===== src/rtl/dnc_write_heads_multi.sv =====
// DNC write-head interface conditioner: for each of H heads, accepts one scalar
// triple and W vector elements, clamps gates, offsets strength, and echoes key/value.
module dnc_write_heads_multi #(
  parameter int DATA_SIZE    = 64,
  parameter int CONTROL_SIZE = 64,
  parameter int H            = 4
) (
  input  logic                    CLK,
  input  logic                    RST,
  input  logic                    START,
  output logic                    READY,
  input  logic [CONTROL_SIZE-1:0] SIZE_W_IN,
  input  logic                    SCALAR_IN_ENABLE,
  input  logic [DATA_SIZE-1:0]    GA_IN,
  input  logic [DATA_SIZE-1:0]    GW_IN,
  input  logic [DATA_SIZE-1:0]    BETA_IN,
  input  logic                    VECTOR_IN_ENABLE,
  input  logic [DATA_SIZE-1:0]    K_IN,
  input  logic [DATA_SIZE-1:0]    E_IN,
  input  logic [DATA_SIZE-1:0]    V_IN,
  output logic [DATA_SIZE-1:0]    GA_OUT,
  output logic [DATA_SIZE-1:0]    GW_OUT,
  output logic [DATA_SIZE-1:0]    BETA_OUT,
  output logic                    SCALAR_OUT_ENABLE,
  output logic [DATA_SIZE-1:0]    K_OUT,
  output logic [DATA_SIZE-1:0]    E_OUT,
  output logic [DATA_SIZE-1:0]    V_OUT,
  output logic                    VECTOR_OUT_ENABLE,
  output logic [CONTROL_SIZE-1:0] HEAD_OUT
);

  localparam int FRAC = DATA_SIZE / 2;
  localparam logic [DATA_SIZE-1:0] ONE     = {{(DATA_SIZE-1){1'b0}}, 1'b1} << FRAC;
  localparam logic [DATA_SIZE-1:0] MAX_POS = {1'b0, {(DATA_SIZE-1){1'b1}}};

  typedef enum logic [1:0] {IDLE, SCALAR, VECTOR, NEXT} state_t;

  state_t                  state;
  logic [CONTROL_SIZE-1:0] size_w;
  logic [CONTROL_SIZE-1:0] head;
  logic [CONTROL_SIZE-1:0] elem;
  logic                    last_head;
  logic                    last_elem;

  // Gates live in [0, ONE]; the sign bit alone identifies negative inputs.
  function automatic logic [DATA_SIZE-1:0] gate_clamp(input logic [DATA_SIZE-1:0] x);
    if (x[DATA_SIZE-1])
      return '0;
    else if (x > ONE)
      return ONE;
    else
      return x;
  endfunction

  // Non-negative x plus ONE cannot wrap the full word, so a set sign bit means overflow.
  function automatic logic [DATA_SIZE-1:0] strength(input logic [DATA_SIZE-1:0] x);
    logic [DATA_SIZE-1:0] sum;
    sum = x + ONE;
    if (x[DATA_SIZE-1])
      return ONE;
    else if (sum[DATA_SIZE-1])
      return MAX_POS;
    else
      return sum;
  endfunction

  assign last_head = (head == CONTROL_SIZE'(H - 1));
  assign last_elem = (elem == size_w - CONTROL_SIZE'(1));

  // NOTE: all state and outputs use non-blocking assignments so every register
  // samples pre-edge values regardless of statement order within the block.
  always_ff @(posedge CLK) begin
    if (RST) begin
      state             <= IDLE;
      READY             <= 1'b1;
      size_w            <= '0;
      head              <= '0;
      elem              <= '0;
      GA_OUT            <= '0;
      GW_OUT            <= '0;
      BETA_OUT          <= '0;
      SCALAR_OUT_ENABLE <= 1'b0;
      K_OUT             <= '0;
      E_OUT             <= '0;
      V_OUT             <= '0;
      VECTOR_OUT_ENABLE <= 1'b0;
      HEAD_OUT          <= '0;
    end else begin
      SCALAR_OUT_ENABLE <= 1'b0;
      VECTOR_OUT_ENABLE <= 1'b0;
      case (state)
        IDLE: begin
          if (START) begin
            size_w <= SIZE_W_IN;
            head   <= '0;
            elem   <= '0;
            READY  <= 1'b0;
            state  <= SCALAR;
          end
        end
        SCALAR: begin
          if (SCALAR_IN_ENABLE) begin
            GA_OUT            <= gate_clamp(GA_IN);
            GW_OUT            <= gate_clamp(GW_IN);
            BETA_OUT          <= strength(BETA_IN);
            SCALAR_OUT_ENABLE <= 1'b1;
            HEAD_OUT          <= head;
            if (size_w == '0) begin
              state <= NEXT;
              if (last_head) READY <= 1'b1;
            end else begin
              state <= VECTOR;
            end
          end
        end
        VECTOR: begin
          if (VECTOR_IN_ENABLE) begin
            K_OUT             <= K_IN;
            E_OUT             <= gate_clamp(E_IN);
            V_OUT             <= V_IN;
            VECTOR_OUT_ENABLE <= 1'b1;
            HEAD_OUT          <= head;
            if (last_elem) begin
              state <= NEXT;
              if (last_head) READY <= 1'b1;
            end else begin
              elem <= elem + CONTROL_SIZE'(1);
            end
          end
        end
        NEXT: begin
          if (last_head) begin
            state <= IDLE;
          end else begin
            head  <= head + CONTROL_SIZE'(1);
            elem  <= '0;
            state <= SCALAR;
          end
        end
        default: state <= IDLE;
      endcase
    end
  end

endmodule


===== config.mk =====
export PLATFORM = ihp-sg13g2
export DESIGN_NAME = dnc_write_heads_multi
export DESIGN_NICKNAME = d
export VERILOG_FILES = /design/src/rtl/dnc_write_heads_multi.sv
export SDC_FILE = /design/constraint.sdc
export NUM_CORES = 1
export LEC_CHECK = 0
export BUFFER_PORTS_ARGS = -buffer_cell sg13g2_buf_1
export CORE_AREA = 20 20 478 481
export DETAILED_ROUTE_END_ITERATION = 16
export DIE_AREA = 0 0 498 501
export PLACE_DENSITY = 0.5
export RECOVER_POWER = 100
export SLEW_MARGIN = 20
export SYNTH_ARGS = -nofsm -noshare
export SYNTH_HDL_FRONTEND = slang
export SYNTH_SLANG_ARGS = --single-unit

===== constraint.sdc =====
create_clock -name CLK -period 2.4 [get_ports CLK]
set_input_delay 0.48 -clock CLK [delete_from_list [all_inputs] [get_ports CLK]]
set_output_delay 0.48 -clock CLK [all_outputs]
set_load 0.02 [all_outputs]

==> results of run 1 <==
==> logic make-up after synthesis <==
family / synth area share, %
other: 0.0279
xor gates and xnor gates: 4.41
AOI/OAI and AO/OA: 10.7
and+or+nand+nor: 24.1
muxes: 1.12
buffers and inverters: 7.72
DFF: 51.9
==> critical path: stages (launching register included) <==
cell and delay [ps]:
dfrbpq_2 190, nor4_2 130, buf_2 140, nand3_1 160, buf_4 140, nor4_2 190
buf_1 120, buf_1 80, xnor2_1 120, nand4_1 150, or4_1 270, or4_1 260
buf_2 100, nand2_2 60, buf_8 120, nand2b_2 70, o21ai_1 100
==> per-layer routing <==
| metal | global-route usage [%] | vias up | part of all wire [%] |
|---|---|---|---|
| Metal1 | - | 13926 | - |
| Metal2 | 19.9 | 12161 | 54 |
| Metal3 | 13.2 | 361 | 45 |
| Metal4 | 0.0531 | 4 | 1.8 |
| Metal5 | 0 | - | 0.032 |
==> cells in the final DEF (no fill, tap or decap), types with 6 or more instances in the layout <==
master / instances
a21o_1: 40
a21oi_1: 336
a21oi_2: 6
a22oi_1: 103
and2_1: 52
and3_1: 18
and4_1: 29
buf_1: 1233
buf_16: 98
buf_2: 37
buf_4: 11
buf_8: 14
dfrbpq_1: 547
inv_1: 57
mux2_1: 32
nand2_1: 671
nand2_2: 8
nand2b_1: 17
nand3_1: 81
nand3b_1: 12
nand4_1: 80
nor2_1: 258
nor2b_1: 20
nor3_1: 53
nor3_2: 13
nor4_1: 82
nor4_2: 18
o21ai_1: 86
or2_1: 15
or3_1: 18
or4_1: 14
tiehi: 551
tielo: 94
xnor2_1: 88
xor2_1: 70
==> power breakdown <==
part	internal (W)	switching [W]
clock	0.00587	0.00305
combinational	0.000601	0.00115
sequential	0.0127	0.0000717
total	0.0191	0.00427
==> timing repair <==
action	4_1_cts	5_1_grt
pin swaps	29	37
setup buffers	12	15
hold buffers	0	0
endpoints found under the setup margin	66	66
resized for setup	32	24
==> worst max-delay path by stage <==
stage                start      endpoint  slack [ps]  cells after the start
2_1_floorplan  BETA_IN[32]  BETA_OUT[52]          -5                     19
3_3_place_gp     size_w[0]       elem[3]        -210                     14
3_5_place_dp    size_w[17]       elem[7]        -200                     15
4_1_cts         size_w[10]      elem[52]        -120                     15
5_1_grt         size_w[35]      elem[14]        -270                     14
6_report         size_w[0]      elem[23]        -140                     16
==> flip-flops by register name, summed over array words and instances, names as in the netlist <==
register,flops
HEAD_OUT,64
K_OUT,64
V_OUT,64
elem,64
head,64
size_w,64
BETA_OUT,63
E_OUT,33
GA_OUT,33
GW_OUT,33
state,2
READY,1
SCALAR_OUT_ENABLE,1
VECTOR_OUT_ENABLE,1
==> through the flow <==
step                      setup TNS [ps]  area (µm²)  total power [W]
after floorplan                     -105       56700           0.0138
after global placement             -7570       62700           0.0145
after detailed placement           -8830       62700           0.0145
after CTS                          -4070       67400           0.0236
after global routing              -14310       67400           0.0241
final                              -5100       67400           0.0234
==> layout make-up <==
type	count	share of cell area, %
Tie cell	645	6.95
Timing Repair Buffer	1296	14.6
Multi-Input combinational cell	2233	31.4
Inverter	56	0.452
Sequential cell	551	40.1
Clock buffer	97	6.53
Clock inverter	1	0.00808
==> synthesized netlist by cell type, drive strengths merged, types with 40 or more instances <==
library cell / instances
dfrbpq: 551
nor2: 263
o21ai: 86
xor2: 70
a21o: 40
a21oi: 342
xnor2: 88
buf: 477
nand4: 80
and2: 52
inv: 56
nor4: 100
nor3: 66
nand2: 679
a22oi: 103
nand3: 81
==> metrics.cfg, run 1 <==
[route]
drtIter0Drc = 1264
avgViaCountPerCell = 5.42
wl_metal2_um = 86400
routedWlPerCell_um = 33.1
wl_metal3_um = 72000
routed_wl_um = 161000
vias = 26452
first_pass_iters = 5
drc = 0
wl_metal4_um = 2840
postRouteAntennaNets = 0

[clocking]
clock-sinks = 551
htree_levels = 4
cts-root-buf = buf_16
clock_latency_ps = 350
cts_max_path_buffers = 3
numCtsBuffers = 86
cts_tree = done
path_clk_slew_ps = 30

[yosys]
ys_types = 36
synth_largest_area_cell = dfrbpq_1
netlist.area_leader.share_pct = 51.9
syn_avg_cell_area_um2 = 15.7
netlist_area_um2 = 52000
synth_ff_type = dfrbpq_1
synth_seq_area_share_pct = 51.9
synth_warnings = 1
synth_area_leaders = dfrbpq_1 52%, nand2_1 9.5%, a21oi_1 6.0%, buf_1 5.7%, nor2_1 3.6%
synth-seq-cells = 551
syn_inst = 3319

[sta]
drv_fanout = 1
post-route-min-period_ps = 2540
clock_skew_ps = 13.8
final.setup.worst_slack_ps = -143
hold_violations = 0
drv_slew = 0
max_slew_margin_pct = 79.6
setup_viol = 63
post-route-period-util_pct = 106
grt_setup_unrepaired = yes
worst_pin_slew_ps = 511
holdWs_ps = 274
fmax_ghz = 0.393

[worst_setup_path]
r2r_slack_ps = -140
path_class = flop to flop
cp_max_fo = 8
reg2reg_to = elem[23]
r2r_start = size_w[0]
crit_arrival_ps = 2750
r2r_cells = 16
end_kind = flop
worstPathRequired_ps = 2610
critPathLaunchType = flop

[global_route]
grt-ovfl-total = 0
grt_pass1_vias = 27768
grt_pass1_wl_um = 227000
grt.total_usage_pct = 8.13
grt_max_degree = 17
antenna_found_initial = 5

[place]
hpwl_um = 136000
gp_congestion = 0.626
post-place-ws_ps = -196
portBuffers = 809
placed_cells = 4758

[job]
cap_violations = 0

[run_status]
violations = max-fanout violations, negative setup slack
status = finished with violations

[min_path]
hp-class = flop to flop
whs_path_depth = 2
hp-start = BETA_OUT[6]
hold_end = BETA_OUT[6]

[power_and_ir_drop]
p_leak_nw = 9090
irDropWorstVdd_uv = 9160
power_per_cell_area_nw_per_um2 = 347

[final_layout]
fin_util_pct = 32.2
fill_cells = 14077
drive_gt1_share_pct = 4.45
layout.cells.non_filler = 4879
seq_area_um2 = 27000
area_growth_pct = 29.5
multi_input_area_um2 = 21200
n_antenna_cell = 0
nets = 5322

[die]
rows = 121
nWellTaps = 0
die_area_um2 = 249000
die_h_um = 501
dieWidth_um = 498
start_util_pct = 24.9
core_area_um2 = 209000
ios = 904

Power figures use the tool's default switching activity.
==> inputs of run 2 (changes only) <==
--- a/config.mk
+++ b/config.mk
@@ -5,12 +5,14 @@
 export SDC_FILE = /design/constraint.sdc
 export NUM_CORES = 1
 export LEC_CHECK = 0
+export ABC_AREA = 1
 export BUFFER_PORTS_ARGS = -buffer_cell sg13g2_buf_1
-export CORE_AREA = 20 20 478 481
+export CORE_AREA = 20 20 486 489
 export DETAILED_ROUTE_END_ITERATION = 16
-export DIE_AREA = 0 0 498 501
-export PLACE_DENSITY = 0.5
+export DIE_AREA = 0 0 506 509
+export PLACE_DENSITY = 0.49
 export RECOVER_POWER = 100
+export SETUP_SLACK_MARGIN = 0.02
 export SLEW_MARGIN = 20
 export SYNTH_ARGS = -nofsm -noshare
 export SYNTH_HDL_FRONTEND = slang
==> metrics.cfg, run 2 <==
[sta]
drv_fanout = 1  ; unchanged
drv_slew = 0  ; unchanged
post-route-period-util_pct = 132  ; +26 points
worst_pin_slew_ps = 425  ; -86.1 ps
max_slew_margin_pct = 83.1  ; +3.4 points
final.setup.worst_slack_ps = -768  ; -625 ps
setup_viol = 144  ; +130%
grt_setup_unrepaired = yes
setup_tns_ps = -77740  ; -72640 ps
clock_skew_ps = 14.0  ; +0.269 ps
fmax_ghz = 0.316  ; -20%
hold_violations = 0  ; unchanged
post-route-min-period_ps = 3170  ; +625 ps

[global_route]
grt_pass1_vias = 30933  ; +11%
grt-ovfl-total = 0  ; unchanged
grt_pass1_wl_um = 241000  ; +6.1%
antenna_found_initial = 0  ; -5
grt.total_usage_pct = 8.29  ; +0.16 points
grt_max_degree = 17  ; unchanged

[job]
cap_violations = 0  ; unchanged

[clocking]
cts-root-buf = buf_16
cts_max_path_buffers = 3  ; unchanged
clock-sinks = 551  ; unchanged
path_clk_slew_ps = 30  ; about the same
numCtsBuffers = 86  ; unchanged
clock_latency_ps = 360  ; about the same
cts_tree = done
htree_levels = 4  ; unchanged

[die]
nWellTaps = 0  ; unchanged
dieWidth_um = 506  ; +1.6%
die_area_um2 = 258000  ; +3.2%
core_area_um2 = 216000  ; +3.5%
ios = 904  ; unchanged
die_h_um = 509  ; +1.6%
rows = 123  ; +1.7%
start_util_pct = 25.0  ; +0.093 points

[yosys]
synth.top_cells.by_count = 551 x dfrbpq_1, 534 x a21oi_1, 526 x nand2_1
netlist.area_leader.share_pct = 49.9  ; -1.9 points
synth_largest_area_cell = dfrbpq_1
synth_ff_type = dfrbpq_1
synth_seq_area_share_pct = 49.9  ; -1.9 points
syn_avg_cell_area_um2 = 14.6  ; -6.7%
ys_types = 38  ; +5.6%
synth-seq-cells = 551  ; unchanged
synth_area_leaders = dfrbpq_1 50%, a21oi_1 9.0%, o21ai_1 7.6%, nand2_1 7.1%, buf_1 4.4%
yosysMostFrequentCell = dfrbpq_1
syn_inst = 3696  ; +11%
synth_warnings = 1  ; unchanged
netlist_area_um2 = 54000  ; +3.9%

[final_layout]
drive_gt1_share_pct = 7.95  ; +3.5 points
final_cell_mix = 1472 x buf_1, 551 x tiehi, 547 x dfrbpq_1
fill_cells = 14498  ; +3.0%
layout_commonest_cell = buf_1
n_antenna_cell = 0  ; unchanged
area_growth_pct = 35.2
nets = 6056  ; +14%
layout.cells.non_filler = 5613  ; +15%

[route]
routed_wl_um = 171000  ; +6.2%
avgViaCountPerCell = 5.29  ; -2.4%
postRouteAntennaNets = 0  ; unchanged
first_pass_iters = 4  ; -1
routedWlPerCell_um = 30.5  ; -7.7%
drc = 0  ; unchanged
drtIter0Drc = 1183  ; -6.4%
vias = 29715  ; +12%

[power_and_ir_drop]
power_per_cell_area_nw_per_um2 = 427  ; +23%
p_total_w = 0.0312  ; +33%
p_leak_nw = 9240  ; +1.7%
irDropWorstVdd_uv = 7710  ; -16%

[worst_setup_path]
critPathLaunchType = flop
crit_arrival_ps = 3400  ; +650 ps
path_class = flop to flop
r2r_slack_ps = -770  ; -630 ps
worstPathRequired_ps = 2630  ; +20 ps
cp_max_fo = 8  ; unchanged
cp_slowest_cell = dfrbpq_2
cpPeakStageDelay_ps = 180  ; -90 ps
end_kind = flop

[place]
portBuffers = 809  ; unchanged
gp_congestion = 0.658  ; +5.1%
placed_cells = 5456  ; +15%
hpwl_um = 145000  ; +6.2%
post-place-ws_ps = -1100  ; -907 ps

[run_status]
violations = max-fanout violations, negative setup slack
status = finished with violations

[min_path]
hp-class = input pin to flop

run 2: cell families (layout without fill, tap and decap cells):
| family | Yosys count | count (layout) | synth area share (%) |
|---|---|---|---|
| compound gates | 1019 | 1019 | 17.4 |
| xor+xnor | 84 | 84 | 2.26 |
| buf+inv | 804 | 2078 | 11.3 |
| flops | 551 | 551 | 49.9 |
| other cells | 2 | 645 | 0.0269 |
| simple gates | 1236 | 1236 | 19.1 |
run 2: timing repair:
item                       4_1_cts  5_1_grt
gates cloned                     0        0
setup buffers                   24       41
resized for setup              146      117
pin swaps                       71       67
hold buffers                     0        0
setup endpoints to repair      140      159
run 2: final timing paths:
kind	from	endpoint	depth (start not counted)
max	size_w[1]	elem[12]	30
min	K_IN[13]	K_OUT[13]	3
max reg2reg	size_w[1]	elem[12]	30
min reg2reg	head[53]	head[53]	2
run 2: cell type report:
cell class | instances | area (µm²) | share of cell area (%)
tie | 645 | 4680 | 6.41
clock buffer | 97 | 4400 | 6.02
inverter | 399 | 2210 | 3.02
clock inverter | 1 | 5.44 | 0.00745
multi-input combinational | 2339 | 21700 | 29.8
timing repair buffer | 1581 | 13000 | 17.8
sequential | 551 | 27000 | 37.0
run 2: report_power, final:
group	switching, W	total (W)	internal, W
Clock	0.00308	0.00896	0.00587
Combinational	0.00451	0.00706	0.00256
Sequential	0.000589	0.0152	0.0146
Total	0.00818	0.0312	0.0230
run 2: per-stage QoR:
step                      hold WS (ps)  instance area [µm²]  utilization, %
after CTS                          132                72100            33.3
after floorplan                    264                59000               -
after global routing              91.0                73000            33.7
after detailed placement           282                66500            30.7
after global placement             279                66500            30.7
final                              281                73000            33.7
run 2: metal layers:
layer / wire length [µm] / global-route usage (%) / vias up
Metal1: - / - / 15795
Metal2: 86900 / 19.0 / 13549
Metal3: 81200 / 14.4 / 369
Metal4: 3110 / 0.138 / 2
Metal5: 49 / 0 / -
run 2: worst max-delay path, delay by kind of cell (launching register included):
kind	cells	cell delay, ps
AND/OR/NAND/NOR	16	1470
buffers and inverters	11	1080
flip-flops	1	180
AO/OA/AOI/OAI	2	180
XOR/XNOR	1	120
